This run uses the IHP SG13G2 PDK with a modified .lib file. The gates' delay, capacitance and power values were changed, so the results differ from those of the original IHP SG13G2. The other PDK files (.lef, .gds, wire RC) are unchanged.

<file path="config.mk">
export PLATFORM = ihp-sg13g2
export DESIGN_NAME = serial_adder_n
export DESIGN_NICKNAME = d
export VERILOG_FILES = /design/src/rtl/serial_adder_n.sv
export SDC_FILE = /design/constraint.sdc
export NUM_CORES = 1
export LEC_CHECK = 0
export ABC_AREA = 1
export BUFFER_PORTS_ARGS = -buffer_cell sg13g2_buf_2
export CORE_MARGIN = 20
export CORE_UTILIZATION = 25
export CTS_CLUSTER_DIAMETER = 100
export DETAILED_ROUTE_END_ITERATION = 8
export LIB_FILES = /design/modified/sg13g2_stdcell_typ_1p20V_25C.lib
export SLEW_MARGIN = 20
export SYNTH_ARGS = -nofsm -noshare
export SYNTH_HDL_FRONTEND = slang
export SYNTH_HIERARCHICAL = 1
export SYNTH_SLANG_ARGS = --single-unit
</file>
<file path="constraint.sdc">
create_clock -name clk -period 1.1 [get_ports clk]
set_input_delay 0.11 -clock clk [delete_from_list [all_inputs] [get_ports clk]]
set_output_delay 0.11 -clock clk [all_outputs]
set_load 0.01 [all_outputs]
</file>
<file path="src/rtl/serial_adder_n.sv">
// Digit-serial adder/subtractor: one DIGIT-bit adder slice with a registered carry
// walks WIDTH-bit operands LSB-first under a start/busy/done handshake.
module serial_adder_n #(
  parameter int WIDTH = 8,
  parameter int DIGIT = 1
) (
  input  logic             clk,
  input  logic             rst,
  input  logic             start,
  input  logic             sub,
  input  logic [WIDTH-1:0] a,
  input  logic [WIDTH-1:0] b,
  input  logic             c_in,
  output logic             busy,
  output logic             done,
  output logic [WIDTH-1:0] sum,
  output logic             c_out,
  output logic             ovf
);

  localparam int STEPS = WIDTH / DIGIT;
  localparam int CW    = (STEPS > 1) ? $clog2(STEPS) : 1;

  typedef enum logic [1:0] {
    ST_IDLE = 2'd0,
    ST_RUN  = 2'd1,
    ST_DONE = 2'd2
  } state_t;

  state_t             state_r;
  state_t             state_nxt_s;
  logic [WIDTH-1:0]   a_sh_r;
  logic [WIDTH-1:0]   b_sh_r;
  logic [WIDTH-1:0]   res_r;
  logic [WIDTH-1:0]   res_nxt_s;
  logic [CW-1:0]      cnt_r;
  logic               carry_r;
  logic               carry_nxt_s;
  logic [DIGIT-1:0]   dsum_s;
  logic               msb_cin_s;
  logic               last_s;
  logic               load_s;
  logic               busy_nxt_s;
  logic               done_nxt_s;
  logic               busy_r;
  logic               done_r;
  logic [WIDTH-1:0]   sum_r;
  logic               c_out_r;
  logic               ovf_r;

  function automatic logic [DIGIT:0] slice_add(
    input logic [DIGIT-1:0] x,
    input logic [DIGIT-1:0] y,
    input logic             ci
  );
    return {1'b0, x} + {1'b0, y} + {{DIGIT{1'b0}}, ci};
  endfunction

  // Adder slice, result shift and carry into the top bit of the slice.
  always_comb begin
    {carry_nxt_s, dsum_s} = slice_add(a_sh_r[DIGIT-1:0], b_sh_r[DIGIT-1:0], carry_r);
    // On the final step the slice MSB is operand bit WIDTH-1, so this is the carry into it.
    msb_cin_s = a_sh_r[DIGIT-1] ^ b_sh_r[DIGIT-1] ^ dsum_s[DIGIT-1];
    res_nxt_s = res_r >> DIGIT;
    res_nxt_s[WIDTH-1 -: DIGIT] = dsum_s;
    last_s = (cnt_r == CW'(STEPS - 1));
    load_s = start && ((state_r == ST_IDLE) || (state_r == ST_DONE));
  end

  // State register.
  always_ff @(posedge clk or posedge rst) begin
    if (rst) begin
      state_r <= ST_IDLE;
    end else begin
      state_r <= state_nxt_s;
    end
  end

  // Next-state logic.
  always_comb begin
    state_nxt_s = state_r;
    case (state_r)
      ST_IDLE: begin
        if (start) state_nxt_s = ST_RUN;
        else       state_nxt_s = ST_IDLE;
      end
      ST_RUN: begin
        if (last_s) state_nxt_s = ST_DONE;
        else        state_nxt_s = ST_RUN;
      end
      ST_DONE: begin
        if (start) state_nxt_s = ST_RUN;
        else       state_nxt_s = ST_IDLE;
      end
      default: state_nxt_s = ST_IDLE;
    endcase
  end

  // Handshake outputs decoded from the next state so they can be registered.
  always_comb begin
    busy_nxt_s = 1'b0;
    done_nxt_s = 1'b0;
    case (state_nxt_s)
      ST_RUN:  busy_nxt_s = 1'b1;
      ST_DONE: done_nxt_s = 1'b1;
      default: begin
        busy_nxt_s = 1'b0;
        done_nxt_s = 1'b0;
      end
    endcase
  end

  // Registered handshake outputs.
  always_ff @(posedge clk or posedge rst) begin
    if (rst) begin
      busy_r <= 1'b0;
      done_r <= 1'b0;
    end else begin
      busy_r <= busy_nxt_s;
      done_r <= done_nxt_s;
    end
  end

  // Operand shifters, carry, step counter and result registers.
  always_ff @(posedge clk or posedge rst) begin
    if (rst) begin
      a_sh_r  <= '0;
      b_sh_r  <= '0;
      res_r   <= '0;
      cnt_r   <= '0;
      carry_r <= 1'b0;
      sum_r   <= '0;
      c_out_r <= 1'b0;
      ovf_r   <= 1'b0;
    end else if (load_s) begin
      a_sh_r  <= a;
      b_sh_r  <= sub ? ~b : b;
      carry_r <= sub ? 1'b1 : c_in;
      cnt_r   <= '0;
    end else if (state_r == ST_RUN) begin
      a_sh_r  <= a_sh_r >> DIGIT;
      b_sh_r  <= b_sh_r >> DIGIT;
      res_r   <= res_nxt_s;
      carry_r <= carry_nxt_s;
      cnt_r   <= cnt_r + CW'(1);
      if (last_s) begin
        sum_r   <= res_nxt_s;
        c_out_r <= carry_nxt_s;
        ovf_r   <= msb_cin_s ^ carry_nxt_s;
      end else begin
        sum_r   <= sum_r;
      end
    end else begin
      cnt_r <= cnt_r;
    end
  end

  assign busy  = busy_r;
  assign done  = done_r;
  assign sum   = sum_r;
  assign c_out = c_out_r;
  assign ovf   = ovf_r;

  serial_adder_n_chk u_chk (
    .clk  (clk),
    .rst  (rst),
    .busy (busy_r),
    .done (done_r)
  );

endmodule

// Handshake invariants for serial_adder_n.
module serial_adder_n_chk (
  input logic clk,
  input logic rst,
  input logic busy,
  input logic done
);

  a_busy_done_excl: assert property (@(posedge clk) disable iff (rst) !(busy && done));
  a_done_pulse:     assert property (@(posedge clk) disable iff (rst) done |=> !done);

endmodule

</file>
<file path="ihp-sg13g2_excerpts/config.mk">
# Some lines of ihp-sg13g2/config.mk
# The design's config.mk overrides what is set with ?=.
export DONT_USE_CELLS += \
sg13g2_lgcp_1 \
sg13g2_sighold \
sg13g2_slgcp_1 \
sg13g2_dfrbp_2
export CORE_MARGIN ?= 17.5
export PLACE_DENSITY ?= 0.65
export MIN_ROUTING_LAYER    ?= Metal2
export MAX_ROUTING_LAYER    ?= Metal5
</file>
<file path="ihp-sg13g2_excerpts/tech.lef">
# Some lines of ihp-sg13g2/lef/sg13g2_tech.lef
LAYER Metal1
  TYPE ROUTING ;
  DIRECTION HORIZONTAL ;
  PITCH 0.42 ;
  WIDTH 0.16 ;
END Metal1
LAYER Metal2
  TYPE ROUTING ;
  DIRECTION VERTICAL ;
  PITCH 0.48 ;
  WIDTH 0.20 ;
END Metal2
LAYER Metal3
  TYPE ROUTING ;
  DIRECTION HORIZONTAL ;
  PITCH 0.42 ;
  WIDTH 0.20 ;
END Metal3
LAYER Metal4
  TYPE ROUTING ;
  DIRECTION VERTICAL ;
  PITCH 0.48 ;
  WIDTH 0.20 ;
END Metal4
LAYER Metal5
  TYPE ROUTING ;
  DIRECTION HORIZONTAL ;
  PITCH 0.42 ;
  WIDTH 0.20 ;
END Metal5
# Some lines of ihp-sg13g2/lef/sg13g2_stdcell.lef
SITE CoreSite
  CLASS CORE ;
  SIZE 0.48 BY 3.78 ;
END CoreSite
</file>
<file path="ihp-sg13g2_excerpts/setRC.tcl">
# Some lines of ihp-sg13g2/setRC.tcl
# Resistance in kohm and capacitance in pF, per um of wire. Final timing uses extracted values instead.
set_layer_rc -layer Metal2 -resistance 2.53519E-03 -capacitance 1.69121E-04
set_layer_rc -layer Metal3 -resistance 1.54329E-03 -capacitance 1.82832E-04
set_layer_rc -layer Metal4 -resistance 6.31424E-04 -capacitance 1.66454E-04
set_layer_rc -layer Metal5 -resistance 6.84051E-04 -capacitance 8.57431E-05
set_wire_rc -signal -resistance 2.07259E-03 -capacitance 1.73072E-04
set_wire_rc -clock -resistance 2.48603E-03 -capacitance 1.44812E-04
</file>
<file path="ihp-sg13g2_excerpts/modified/cells.lib">
/* Modified .lib (not the original IHP SG13G2 values) */
/* An excerpt, not the whole library; the values are the modified ones that the flow read. Cells:
   for some kinds of gate, the type with the most total area after synthesis of the first run. Some
   cells of the worst setup path after synthesis of the first run are included. Delay tables are
   given for some arcs of that path, cut to the rows and columns near its slews and loads. The other
   tables are samples, cut to their first index points. Everything else is left out. */
/* /design/modified/sg13g2_stdcell_typ_1p20V_25C.lib (modified) */
library (sg13g2_stdcell_typ_1p20V_25C) {
  delay_model : table_lookup;
  capacitive_load_unit (1,pf);
  leakage_power_unit : "1pW";
  time_unit : "1ns";
  voltage_unit : "1V";
  nom_voltage : 1.2;
  power_lut_template (POWER_7x7ds1) {
    variable_1 : input_transition_time;
    variable_2 : total_output_net_capacitance;
  }
  lu_table_template (TIMING_DELAY_7x7ds1) {
    variable_1 : input_net_transition;
    variable_2 : total_output_net_capacitance;
  }
  power_lut_template (passive_POWER_7x1ds1) {
    variable_1 : input_transition_time;
  }
  cell (sg13g2_buf_4) {
    area : 14.5152;
    cell_leakage_power : 306.992;
    pin (X) {
      direction : "output";
      function : "A";
      max_capacitance : 1.2;
      timing () {
        related_pin : "A";
        timing_sense : positive_unate;
        timing_type : combinational;
        cell_rise (TIMING_DELAY_7x7ds1) {
          index_1 ("0.0186, 0.0966");
          index_2 ("0.001, 0.0936, 0.156");
          values ( \
            "0.0446435, 0.0922774, 0.120011", \
            "0.0709141, 0.119293, 0.146883" \
          );
        }
      }
    }
    pin (A) {
      direction : "input";
      capacitance : 0.00285066;
    }
  }
  cell (sg13g2_dfrbpq_1) {
    area : 48.9888;
    cell_leakage_power : 505.411;
    pin (Q) {
      direction : "output";
      function : "IQ";
      max_capacitance : 0.3;
      timing () {
        related_pin : "CLK";
        timing_sense : non_unate;
        timing_type : rising_edge;
        cell_rise (TIMING_DELAY_7x7ds1) {
          index_1 ("0.0186, 0.0966");
          index_2 ("0.001, 0.0234");
          values ( \
            "0.0875347, 0.124071", \
            "0.108574, 0.145433" \
          );
        }
      }
    }
    pin (CLK) {
      direction : "input";
      capacitance : 0.0026035;
      internal_power () {
        rise_power (passive_POWER_7x1ds1) {
          index_1 ("0.0186, 0.0966, 0.174");
          values ( \
            "0.0144713, 0.0139653, 0.0139998" \
          );
        }
      }
    }
    pin (D) {
      direction : "input";
      capacitance : 0.00133444;
    }
    pin (RESET_B) {
      direction : "input";
      capacitance : 0.00478146;
    }
    ff (IQ,IQN) {
      clear : "RESET_B'";
      clocked_on : "CLK";
      next_state : "D";
    }
  }
  cell (sg13g2_inv_1) {
    area : 5.4432;
    cell_leakage_power : 75.6038;
    pin (Y) {
      direction : "output";
      function : "!(A)";
      max_capacitance : 0.3;
      timing () {
        related_pin : "A";
        timing_sense : negative_unate;
        timing_type : combinational;
        cell_fall (TIMING_DELAY_7x7ds1) {
          index_1 ("0.0186, 0.0966, 0.174");
          index_2 ("0.001, 0.0234");
          values ( \
            "0.0099419, 0.0360741", \
            "0.0198421, 0.058925", \
            "0.0252034, 0.0759475" \
          );
        }
      }
    }
    pin (A) {
      direction : "input";
      capacitance : 0.00283878;
    }
  }
  cell (sg13g2_nand2_1) {
    area : 7.2576;
    cell_leakage_power : 97.4947;
    pin (Y) {
      direction : "output";
      function : "!(A*B)";
      max_capacitance : 0.3;
      timing () {
        related_pin : "A";
        timing_sense : negative_unate;
        timing_type : combinational;
        cell_rise (TIMING_DELAY_7x7ds1) {
          index_1 ("0.0186, 0.0966, 0.174");
          index_2 ("0.001, 0.0234");
          values ( \
            "0.0131764, 0.050379", \
            "0.0253492, 0.0751175", \
            "0.031424, 0.0947186" \
          );
        }
      }
      internal_power () {
        related_pin : "B";
        rise_power (POWER_7x7ds1) {
          index_1 ("0.0186, 0.0966");
          index_2 ("0.001, 0.0234, 0.039");
          values ( \
            "0.00186061, 0.00200133, 0.00197779", \
            "0.0017151, 0.00187149, 0.00187645" \
          );
        }
      }
    }
    pin (A) {
      direction : "input";
      capacitance : 0.00225103;
    }
    pin (B) {
      direction : "input";
      capacitance : 0.00232293;
    }
  }
  cell (sg13g2_nor2_1) {
    area : 7.2576;
    cell_leakage_power : 96.1913;
    pin (Y) {
      direction : "output";
      function : "!(A+B)";
      max_capacitance : 0.3;
    }
    pin (A) {
      direction : "input";
      capacitance : 0.00297987;
    }
    pin (B) {
      direction : "input";
      capacitance : 0.00286068;
    }
  }
  cell (sg13g2_nor2_2) {
    area : 10.8864;
    pin (Y) {
      direction : "output";
      function : "!(A+B)";
      max_capacitance : 0.3;
      timing () {
        related_pin : "B";
        timing_sense : negative_unate;
        timing_type : combinational;
        cell_rise (TIMING_DELAY_7x7ds1) {
          index_1 ("0.0186, 0.0966");
          index_2 ("0.001, 0.0234");
          values ( \
            "0.0183259, 0.0585971", \
            "0.0304351, 0.0786128" \
          );
        }
      }
    }
    pin (A) {
      direction : "input";
      capacitance : 0.00568725;
    }
    pin (B) {
      direction : "input";
      capacitance : 0.00549223;
    }
  }
  cell (sg13g2_o21ai_1) {
    area : 9.072;
    cell_leakage_power : 201.358;
    pin (Y) {
      direction : "output";
      function : "!((A1+A2)*B1)";
      max_capacitance : 0.3;
      timing () {
        related_pin : "A1";
        timing_sense : negative_unate;
        timing_type : combinational;
        cell_fall (TIMING_DELAY_7x7ds1) {
          index_1 ("0.0186, 0.0966, 0.174");
          index_2 ("0.001, 0.0234");
          values ( \
            "0.034757, 0.106038", \
            "0.0549092, 0.132416", \
            "0.0674145, 0.154724" \
          );
        }
      }
      internal_power () {
        related_pin : "B1";
        rise_power (POWER_7x7ds1) {
          index_1 ("0.0186, 0.0966");
          index_2 ("0.001, 0.0234, 0.039");
          values ( \
            "0.00193328, 0.00251954, 0.00251084", \
            "0.0017582, 0.0022501, 0.00229459" \
          );
        }
      }
    }
    pin (A1) {
      direction : "input";
      capacitance : 0.0023938;
    }
    pin (A2) {
      direction : "input";
      capacitance : 0.00237183;
    }
    pin (B1) {
      direction : "input";
      capacitance : 0.00227884;
    }
  }
  cell (sg13g2_xnor2_1) {
    area : 14.5152;
    cell_leakage_power : 358.371;
    pin (Y) {
      direction : "output";
      function : "!(A^B)";
      max_capacitance : 0.3;
      timing () {
        related_pin : "A";
        timing_sense : non_unate;
        timing_type : combinational;
        cell_rise (TIMING_DELAY_7x7ds1) {
          index_1 ("0.0186, 0.0966");
          index_2 ("0.001, 0.0234, 0.039");
          values ( \
            "0.0299179, 0.102528, 0.151991", \
            "0.0450658, 0.120221, 0.169883" \
          );
        }
      }
    }
    pin (A) {
      direction : "input";
      capacitance : 0.00579044;
    }
    pin (B) {
      direction : "input";
      capacitance : 0.00524096;
    }
  }
}
</file>
Results with the modified .lib:
== The excerpt's cells in the synthesized netlist of the first run ==
{| class="wikitable"
|+ Cells by type
! cell !! number !! total area (um2)
|-
| dfrbpq_1 || 39 || 1,910.6
|-
| nand2_1 || 78 || 566.1
|-
| o21ai_1 || 19 || 172.4
|-
| inv_1 || 17 || 92.5
|-
| nor2_1 || 6 || 43.5
|-
| nor2_2 || 3 || 32.7
|-
| buf_4 || 2 || 29.0
|-
| xnor2_1 || 1 || 14.5
|-
| types not in the excerpt (9) || 45 || 413.7
|-
| total || 210 || 3,275.0
|}

== Worst setup path after synthesis of the first run, arc by arc ==
Ideal clock, no wire load.

* Path kind: reg-to-reg
* Clock arrival at the launching flip-flop: 0.0000 ns

{| class="wikitable"
|+ Arc by arc
! cell !! pins !! edges !! input slew (ns) !! load (pF) !! cell delay (ns)
|-
| dfrbpq_1 || CLK->Q || rise->rise || 0.0000 || 0.0129 || 0.1019
|-
| inv_1 || A->Y || rise->fall || 0.0352 || 0.0096 || 0.0232
|-
| nor2_2 || B->Y || fall->rise || 0.0192 || 0.0170 || 0.0472
|-
| buf_2 || A->X || rise->rise || 0.0517 || 0.0237 || 0.0674
|-
| buf_4 || A->X || rise->rise || 0.0378 || 0.0245 || 0.0632
|-
| o21ai_1 || A1->Y || rise->fall || 0.0265 || 0.0013 || 0.0379
|}

* Arrival time: 0.3407 ns
* Required time: 1.0336 ns
* Setup slack: 0.6929 ns

Results with the modified .lib:
==> results of run 1 <==
==> kinds of logic after synthesis <==
family                 Yosys count
AND/OR/NAND/NOR                125
flip-flops                      39
buffers and inverters           25
AO/OA/AOI/OAI                   19
XOR/XNOR                         2
==> state kept, by name, indices dropped and copies added, names as in the netlist <==
| name | flops |
|---|---|
| a_sh_r | 8 |
| b_sh_r | 8 |
| sum | 8 |
| res_r | 7 |
| cnt_r | 3 |
| c_out | 1 |
| carry_r | 1 |
| done | 1 |
| ovf | 1 |
| state_r | 1 |
==> cells in the final DEF, fill, tap and decap left out, drive strengths merged <==
| cell | instances |
|---|---|
| nor3 | 1 |
| nand3 | 26 |
| xor2 | 1 |
| xnor2 | 1 |
| nor2b | 1 |
| nand2 | 81 |
| nor2 | 9 |
| dfrbpq | 39 |
| inv | 19 |
| buf | 57 |
| o21ai | 19 |
| nand2b | 7 |
==> critical path, stage by stage, from the launching register on <==
cell      delay, ns
dfrbpq_1       0.12
nand2_2        0.04
nor2b_1        0.05
nand2_2        0.05
buf_1          0.07
buf_1          0.07
o21ai_1        0.06
==> final cells by class <==
class	count	area, um2	area share
sequential	39	1910	0.510
clock buffer	9	131	0.0349
multi-input combinational	146	1190	0.318
timing repair buffer	48	408	0.109
clock inverter	1	5.44	0.00145
inverter	18	99.8	0.0266
==> path summary, 6_finish.rpt <==
| path | startpoint | end | slack [ns] | cells past startpoint |
|---|---|---|---|---|
| worst max register to register | cnt_r[0] | sum[4] | 0.57 | 6 |
| worst min-delay path | a[7] | a_sh_r[7] | 0.08 | 3 |
| max in group asynchronous | rst | b_sh_r[3] | 0.69 | 4 |
| min in group asynchronous | rst | done | 0.15 | 2 |
| worst min register to register | sum[5] | sum[5] | 0.16 | 2 |
| worst max-delay path | cnt_r[0] | sum[4] | 0.57 | 6 |
==> cells in the mapped netlist <==
library cell,number
nand2_1,78
dfrbpq_1,39
nand3_1,26
o21ai_1,19
inv_1,17
nand2b_1,7
nor2_1,6
buf_2,3
nand2_2,3
nor2_2,3
buf_1,2
buf_4,2
inv_2,1
nor2b_1,1
nor3_1,1
xnor2_1,1
xor2_1,1
==> metrics by stage <==
step / util / area, um2 / power, W / hold WS [ns]
floorplan: - / 3270 / 0.00474 / 0.147
global placement: 0.288 / 3610 / 0.00520 / 0.150
detailed placement: 0.288 / 3610 / 0.00524 / 0.154
CTS: 0.299 / 3750 / 0.00605 / 0.0758
global route: 0.299 / 3750 / 0.00629 / 0.0759
finish: 0.299 / 3750 / 0.00599 / 0.0837
==> routing by layer <==
| layer | global-route usage | up-vias | wire length, um |
|---|---|---|---|
| Metal4 | 0 | 0 | 80 |
| Metal1 | - | 799 | - |
| Metal3 | 0.0614 | 14 | 2870 |
| Metal2 | 0.0739 | 615 | 2720 |
| Metal5 | 0 | - | 0 |
==> power groups by stage <==
| stage | sequential [W] | clock, W | combinational [W] |
|---|---|---|---|
| 5_1_grt | 0.00396 | 0.000862 | 0.00147 |
| 4_1_cts | 0.00391 | 0.000814 | 0.00132 |
| 3_3_place_gp | 0.00391 | 0 | 0.00128 |
| 3_5_place_dp | 0.00392 | 0 | 0.00132 |
| 6_report | 0.00390 | 0.000791 | 0.00129 |
| 2_1_floorplan | 0.00391 | 0 | 0.000831 |
==> run summary, run 1 <==
crit end category -> flip-flop
# setup viols final -> 0
top cells by area, synth -> dfrbpq_1, nand2_1, nand3_1
CTS Buf Count -> 9
Clock Sinks -> 39
Mapped Area -> 0.00327 mm2
FP Rows -> 29
nets -> 283
Iter 0 DRT Violations -> 30
largest net degree at the start of global routing -> 9
critical path launch point type -> flip-flop
clock slew at the register clock pins of the worst setup and hold paths -> 0.02 ns
Longest Clk Path Bufs -> 2
height of the die -> 154 um
DRT antenna net count -> 0
wire per inst -> 21.7 um
Worst Setup Path Type -> flip-flop to flip-flop
post-synth net total -> 231
post-CTS setup buffers -> 0
Residual DRC -> 0
largest family of logic cells by synthesized area -> simple AND/OR/NAND/NOR gates
Final Skew -> 0.00313 ns
Leak -> 771 nW
outcome -> finished clean
post-place setup slack -> 0.548 ns
Core Footprint -> 0.0125 mm2
fin. max-slew vios -> 0
Yosys cell types -> 17
DRT Pass-1 Iters -> 4
I/O pin count -> 33
CTS tree -> done
Yosys reg bits -> 39
ratio of cells with drive above 1 in the final layout -> 0.188
Vias -> 1428
share of the synthesized area in the top cell type -> 0.583
unrepaired setup endpoints after global routing -> false
area leader, netlist -> dfrbpq_1
htree depth -> 3
Internal Power -> 0.00483 W
maximum vdd drop -> 34700 uV
Die ar. -> 0.0239 mm2
Syn Inst Count -> 210
Power per Cell Area -> 1600 mW/mm2
area growth from synthesis to layout -> 14.5%
CP Data Arrival Time -> 0.59 ns
vias in the first global route -> 1514
share of power burned in registers -> 0.652
# fillers -> 860
GRT Util Overall -> 0.0335
Seq/Total Area, Yosys -> 0.583
Setup WS post-layout -> 0.569 ns
final worst path period need -> 0.531 ns
Syn. warnings -> 3
CTS resizes -> 0
Simple-Gate Fraction of Synth Area -> 0.303
PortBufs -> 32
Slew HR -> 0.945
Sw Ratio -> 0.192
post-synthesis compound-gate area fraction -> 0.0526
mux contribution to synthesized area -> 0
Root Buffer -> buf_4
dpl cells -> 251
Chip Width -> 154 um
global-route wire length before repair -> 8910 um
Max FO, Critical Path -> 7
Initial Utilization -> 0.262
initial antenna violation count -> 0
xor and xnor area share after synthesis -> 0.00886
non-filler cells, final -> 261
Final Hold Violating Endpoints -> 0
global placer's final weighted congestion -> 0.511
post-DP HPWL -> 4480 um
TNS Setup -> 0 ns
clock group share of total power -> 0.132
antenna fix cells -> 0
Clk Latency, worst-skew pair -> 0.13 ns
crit share post-route -> 0.482
Gate power share -> 0.216
Tap Cells -> 0
Req. time, crit path -> 1.16 ns
max-fanout violation count -> 0
Post-Route WL -> 5670 um
Worst Hold Class -> primary input to flip-flop
CTS Hold Bufs -> 0
fmax -> 1880 MHz
Avg Vias per Cell -> 5.47
max_cap viols -> 0
Avg Cell Area, Syn -> 15.6 um2
total congestion overflow -> 0
Worst Tran Pin Value -> 0.139 ns
Psw -> 0.00115 W
Power figures use the tool's default switching activity.
==> inputs of run 2 (changes only) <==
- clock period: 1.1 -> 0.8 ns (I/O delays scaled with it)
Results with the modified .lib:
==> run 2 against run 1 <==
  * Clock skew down 0.0012 ns
  * Sequential power grew 37%
  * Worst hold slack got worse by 0.025 ns
  * First-iteration DRC count fell by 20%
  * Combinational power up 38%
  * Wire length is 1.1% higher
  * Count of clock-buffer cells in the layout is the same
  * Highest routed layer unchanged
==> run summary, run 2 (synthesized netlist as in run 1, its figures left out) <==
ratio of cells with drive above 1 in the final layout -> 0.183
# fillers -> 844
largest net degree at the start of global routing -> 9
vias in the first global route -> 1555
Final Skew -> 0.00196 ns
Worst Setup Path Type -> flip-flop to flip-flop
Longest Clk Path Bufs -> 2
max-fanout violation count -> 0
max_cap viols -> 0
wire per inst -> 21.8 um
maximum vdd drop -> 14100 uV
Root Buffer -> buf_4
CTS resizes -> 0
commonest non-fill, non-tap cell in the layout -> nand2_1
TNS Setup -> 0 ns
fmax -> 1840 MHz
FP Rows -> 29
htree depth -> 3
R2R Setup Slk -> 0.26 ns
Chip Width -> 154 um
CTS Buf Count -> 9
share of power burned in registers -> 0.651
RR Endpoint -> carry_r
post-route cell area -> 0.00376 mm2
Slew HR -> 0.943
DRT antenna net count -> 0
global placer's final weighted congestion -> 0.509
nets -> 285
fin. max-slew vios -> 0
global-route wire length before repair -> 9170 um
antenna fix cells -> 0
initial antenna violation count -> 0
clock slew at the register clock pins of the worst setup and hold paths -> 0.02 ns
final worst path period need -> 0.543 ns
total design power -> 0.00823 W
post-DP HPWL -> 4540 um
Internal Power -> 0.00665 W
crit path from -> state_r[0]
area growth from synthesis to layout -> 14.8%
Residual DRC -> 0
Tap Cells -> 0
FF-to-FF Start -> state_r[0]
Vias -> 1423
Clock Sinks -> 39
Sw Ratio -> 0.193
PortBufs -> 32
crit end category -> flip-flop
I/O pin count -> 33
GRT Util Overall -> 0.0349
Max FO, Critical Path -> 7
clock group share of total power -> 0.132
crit share post-route -> 0.679
DRT Pass-1 Iters -> 3
Post-Route WL -> 5730 um
critical path launch point type -> flip-flop
Avg Vias per Cell -> 5.41
Power per Cell Area -> 2190 mW/mm2
Final Hold Violating Endpoints -> 0
Leak -> 770 nW
unrepaired setup endpoints after global routing -> false
Placed Area -> 0.00363 mm2
Die ar. -> 0.0239 mm2
Core Footprint -> 0.0125 mm2
Initial Utilization -> 0.262
Iter 0 DRT Violations -> 24
most frequent cells in the layout -> nand2_1, dfrbpq_1, buf_2, nand3_1, o21ai_1
height of the die -> 154 um
Clk Latency, worst-skew pair -> 0.13 ns
Worst Tran Pin Value -> 0.144 ns
Gate power share -> 0.216
outcome -> finished clean
total congestion overflow -> 0
post-CTS setup buffers -> 0
Psw -> 0.00159 W
Req. time, crit path -> 0.86 ns
# setup viols final -> 0
Worst Hold Class -> primary input to flip-flop
CTS tree -> done
CTS Hold Bufs -> 0
Worst R2R Path Depth -> 10
CP Data Arrival Time -> 0.61 ns
CP endpoint -> carry_r
-- run 2: cell types whose count changed in the layout (fill, tap and decap cells not counted) --
cell   change
buf_1      +3
buf_2      -1
-- run 2: cell type report --
class,instances,area (um2),share of cell area
flip-flops and latches,39,1910,0.508
multi-input cells,146,1190,0.317
repair buffers,50,421,0.112
clock buffers,9,131,0.0347
inverters,18,99.8,0.0265
clock inverters,1,5.44,0.00145
-- run 2: power by group through the flow --
stage | registers (W) | logic, W | clock network, W
after floorplan | 0.00537 | 0.00114 | 0
after global placement | 0.00538 | 0.00178 | 0
after detailed placement | 0.00539 | 0.00181 | 0
after CTS | 0.00538 | 0.00182 | 0.00111
after global routing | 0.00544 | 0.00205 | 0.00118
final | 0.00536 | 0.00178 | 0.00109
-- run 2: per-layer routing --
metal	wire length, um	GRT usage
Metal2	2830	0.0785
Metal3	2890	0.0627
Metal4	6	0
Metal5	0	0
-- run 2: per-stage QoR --
| stage | hold WS, ns | utilization | instances | worst slack, ns |
|---|---|---|---|---|
| final | 0.0587 | 0.300 | 263 | 0.257 |
| after global routing | 0.0482 | 0.300 | 263 | 0.192 |
| after CTS | 0.0523 | 0.300 | 263 | 0.247 |
| after detailed placement | 0.153 | 0.289 | 253 | 0.247 |
| after global placement | 0.151 | 0.289 | 253 | 0.250 |
| after floorplan | 0.137 | - | 210 | 0.327 |
-- run 2: how the worst min path moves through the flow --
stage | from | end | slack, ns | depth (start not counted)
final | a[7] | a_sh_r[7] | 0.06 | 3
after detailed placement | sum[1] | sum[1] | 0.15 | 2
after global placement | sum[2] | sum[2] | 0.15 | 2
after CTS | a[7] | a_sh_r[7] | 0.05 | 3
after floorplan | a[7] | a_sh_r[7] | 0.14 | 2
after global routing | a[7] | a_sh_r[7] | 0.05 | 3
-- run 2: worst max-delay path, stage by stage (launching register included) --
cell	delay [ns]
dfrbpq_1	0.09
inv_1	0.02
nand2_2	0.05
inv_2	0.02
buf_1	0.10
nor2_2	0.05
buf_1	0.06
nand2_1	0.02
nand2_1	0.02
inv_1	0.01
nand2_1	0.02
==> inputs of run 3 (changes only) <==
- ABC_AREA: 1 -> 0
Results with the modified .lib:
==> run 3 against run 2 <==
  * Combinational power grew 4%
  * Wire length shrank 8.6%
  * Synthesized area shrank 4.3%
  * Largest power group unchanged
==> run summary, run 3 <==
outcome -> finished clean
RR Endpoint -> b_sh_r[4]
maximum vdd drop -> 21600 uV
Core Footprint -> 0.0118 mm2
CTS Hold Bufs -> 0
Leak -> 727 nW
Longest Clk Path Bufs -> 2
max-fanout violation count -> 0
TNS Setup -> 0 ns
Slew HR -> 0.947
nets -> 218
CTS tree -> done
wire per inst -> 26.7 um
ratio of cells with drive above 1 in the final layout -> 0.230
top-count cell post-synth -> dfrbpq_1
CP Data Arrival Time -> 0.68 ns
Power per Cell Area -> 2350 mW/mm2
area growth from synthesis to layout -> 14.2%
area leader, netlist -> dfrbpq_1
DRT Pass-1 Iters -> 4
Worst R2R Path Depth -> 5
Req. time, crit path -> 0.86 ns
Worst Hold Class -> primary input to flip-flop
global routing usage on Metal4 -> 0
Simple-Gate Fraction of Synth Area -> 0.0608
post-CTS setup buffers -> 0
initial antenna violation count -> 0
Residual DRC -> 0
htree depth -> 3
crit path from -> state_r[0]
height of the die -> 152 um
Syn Inst Count -> 147
most frequent cells after synthesis -> dfrbpq_1, mux2_1, o21ai_1
unrepaired setup endpoints after global routing -> false
antenna fix cells -> 0
mux contribution to synthesized area -> 0.116
WHS -> 0.0562 ns
# setup viols final -> 0
top cells by area, synth -> dfrbpq_1, mux2_1, o21ai_1
GRT Util Overall -> 0.0328
Seq/Total Area, Yosys -> 0.610
Metal2 track demand over resource -> 0.0735
CTS resizes -> 0
post-synthesis compound-gate area fraction -> 0.115
Metal3 Usage GRT -> 0.0590
CP endpoint -> b_sh_r[4]
most frequent CP cell -> buf_1
Top delay family on crit path -> buffers and inverters
xor and xnor area share after synthesis -> 0.0463
global-route wire length before repair -> 8160 um
crit share post-route -> 0.775
post-synth net total -> 168
Clock Sinks -> 39
WP buf/inv -> 2
hold path cells -> 3
I/O pin count -> 33
Most Crowded Layer GR -> Metal2
Worst Tran Pin Value -> 0.133 ns
CTS Buf Count -> 9
fin. max-slew vios -> 0
Final Skew -> 0.00218 ns
Root Buffer -> buf_4
final worst path period need -> 0.620 ns
Max FO, Critical Path -> 8
critical path launch point type -> flip-flop
DRT antenna net count -> 0
global placer's final weighted congestion -> 0.516
WP depth -> 5
Mapped Area -> 0.00313 mm2
most frequent cells in the layout -> dfrbpq_1, buf_2, mux2_1, o21ai_1, inv_1
total congestion overflow -> 0
Top FF cell, synth -> dfrbpq_1
Chip Width -> 152 um
Worst Setup Path Type -> flip-flop to flip-flop
max_cap viols -> 0
Syn. warnings -> 3
crit end category -> flip-flop
largest net degree at the start of global routing -> 9
FP Rows -> 28
R2R Setup Slk -> 0.18 ns
vias in the first global route -> 1287
Iter 0 DRT Violations -> 40
Vias -> 1155
Yosys reg bits -> 39
Post-Route WL -> 5240 um
Final Hold Violating Endpoints -> 0
Avg Cell Area, Syn -> 21.3 um2
Die ar. -> 0.0231 mm2
Slowest cell on crit path -> dfrbpq_1
share of the synthesized area in the top cell type -> 0.610
Tap Cells -> 0
post-DP HPWL -> 4030 um
fmax -> 1610 MHz
FF-to-FF Start -> state_r[0]
Avg Vias per Cell -> 5.89
Clk Latency, worst-skew pair -> 0.13 ns
Yosys cell types -> 21
Initial Utilization -> 0.266
slowest stage delay, CP -> 0.12 ns
CP Cell Sequence -> nor2b_2 > buf_1 > buf_1 > a22oi_1 > o21ai_1
clock slew at the register clock pins of the worst setup and hold paths -> 0.02 ns
commonest non-fill, non-tap cell in the layout -> dfrbpq_1
PortBufs -> 32
largest family of logic cells by synthesized area -> multiplexers
[run 3: cell types whose count changed after synthesis, moves of 3 or more]
| cell | change |
|---|---|
| xor2_1 | +6 |
| mux2_1 | +20 |
| a21oi_1 | +4 |
| a22oi_1 | +13 |
| nand2_1 | -76 |
| nor2_2 | -3 |
| nand2b_1 | -4 |
| nor2_1 | -4 |
| nand3_1 | -22 |
[run 3: final cells by class]
cell class	count	area [um2]
Fill cell	798	8210
Sequential cell	39	1910
Multi-Input combinational cell	86	1060
Timing Repair Buffer	46	392
Clock buffer	9	131
Inverter	15	81.6
Clock inverter	1	5.44
[run 3: report_power, final]
group / switching, W / internal (W)
Clock: 0.000390 / 0.000686
Sequential: 0.000327 / 0.00515
Combinational: 0.000747 / 0.00110
[run 3: stage by stage]
step	cell area (um2)	total power (W)	std cells	util	setup WS, ns
floorplan	3130	0.00677	147	-	0.327
global placement	3440	0.00734	186	0.292	0.203
detailed placement	3440	0.00739	186	0.292	0.185
CTS	3580	0.00849	196	0.304	0.177
global route	3580	0.00879	196	0.304	0.106
finish	3580	0.00841	196	0.304	0.180
[run 3: how the worst min path moves through the flow]
stage	startpoint	to	slack, ns
2_1_floorplan	a[7]	a_sh_r[7]	0.14
3_3_place_gp	b_sh_r[7]	b_sh_r[7]	0.15
3_5_place_dp	b_sh_r[7]	b_sh_r[7]	0.16
4_1_cts	a[7]	a_sh_r[7]	0.05
5_1_grt	a[7]	a_sh_r[7]	0.05
6_report	a[7]	a_sh_r[7]	0.06
[run 3: worst min-delay path: stages]
cell     delay [ns]
buf_2          0.04
nand2_1        0.02
o21ai_1        0.03
[run 3: logic make-up after synthesis]
group / Yosys count
flip-flops: 39
AO/OA/AOI/OAI: 37
buffers and inverters: 22
multiplexers: 20
AND/OR/NAND/NOR: 19
XOR/XNOR: 10
[run 3: per-layer routing]
layer | vias up | wire length [um] | share of wire
Metal5 | - | 0 | 0
Metal3 | 12 | 2560 | 0.49
Metal2 | 504 | 2640 | 0.50
Metal4 | 0 | 31 | 0.0059
Metal1 | 639 | - | -
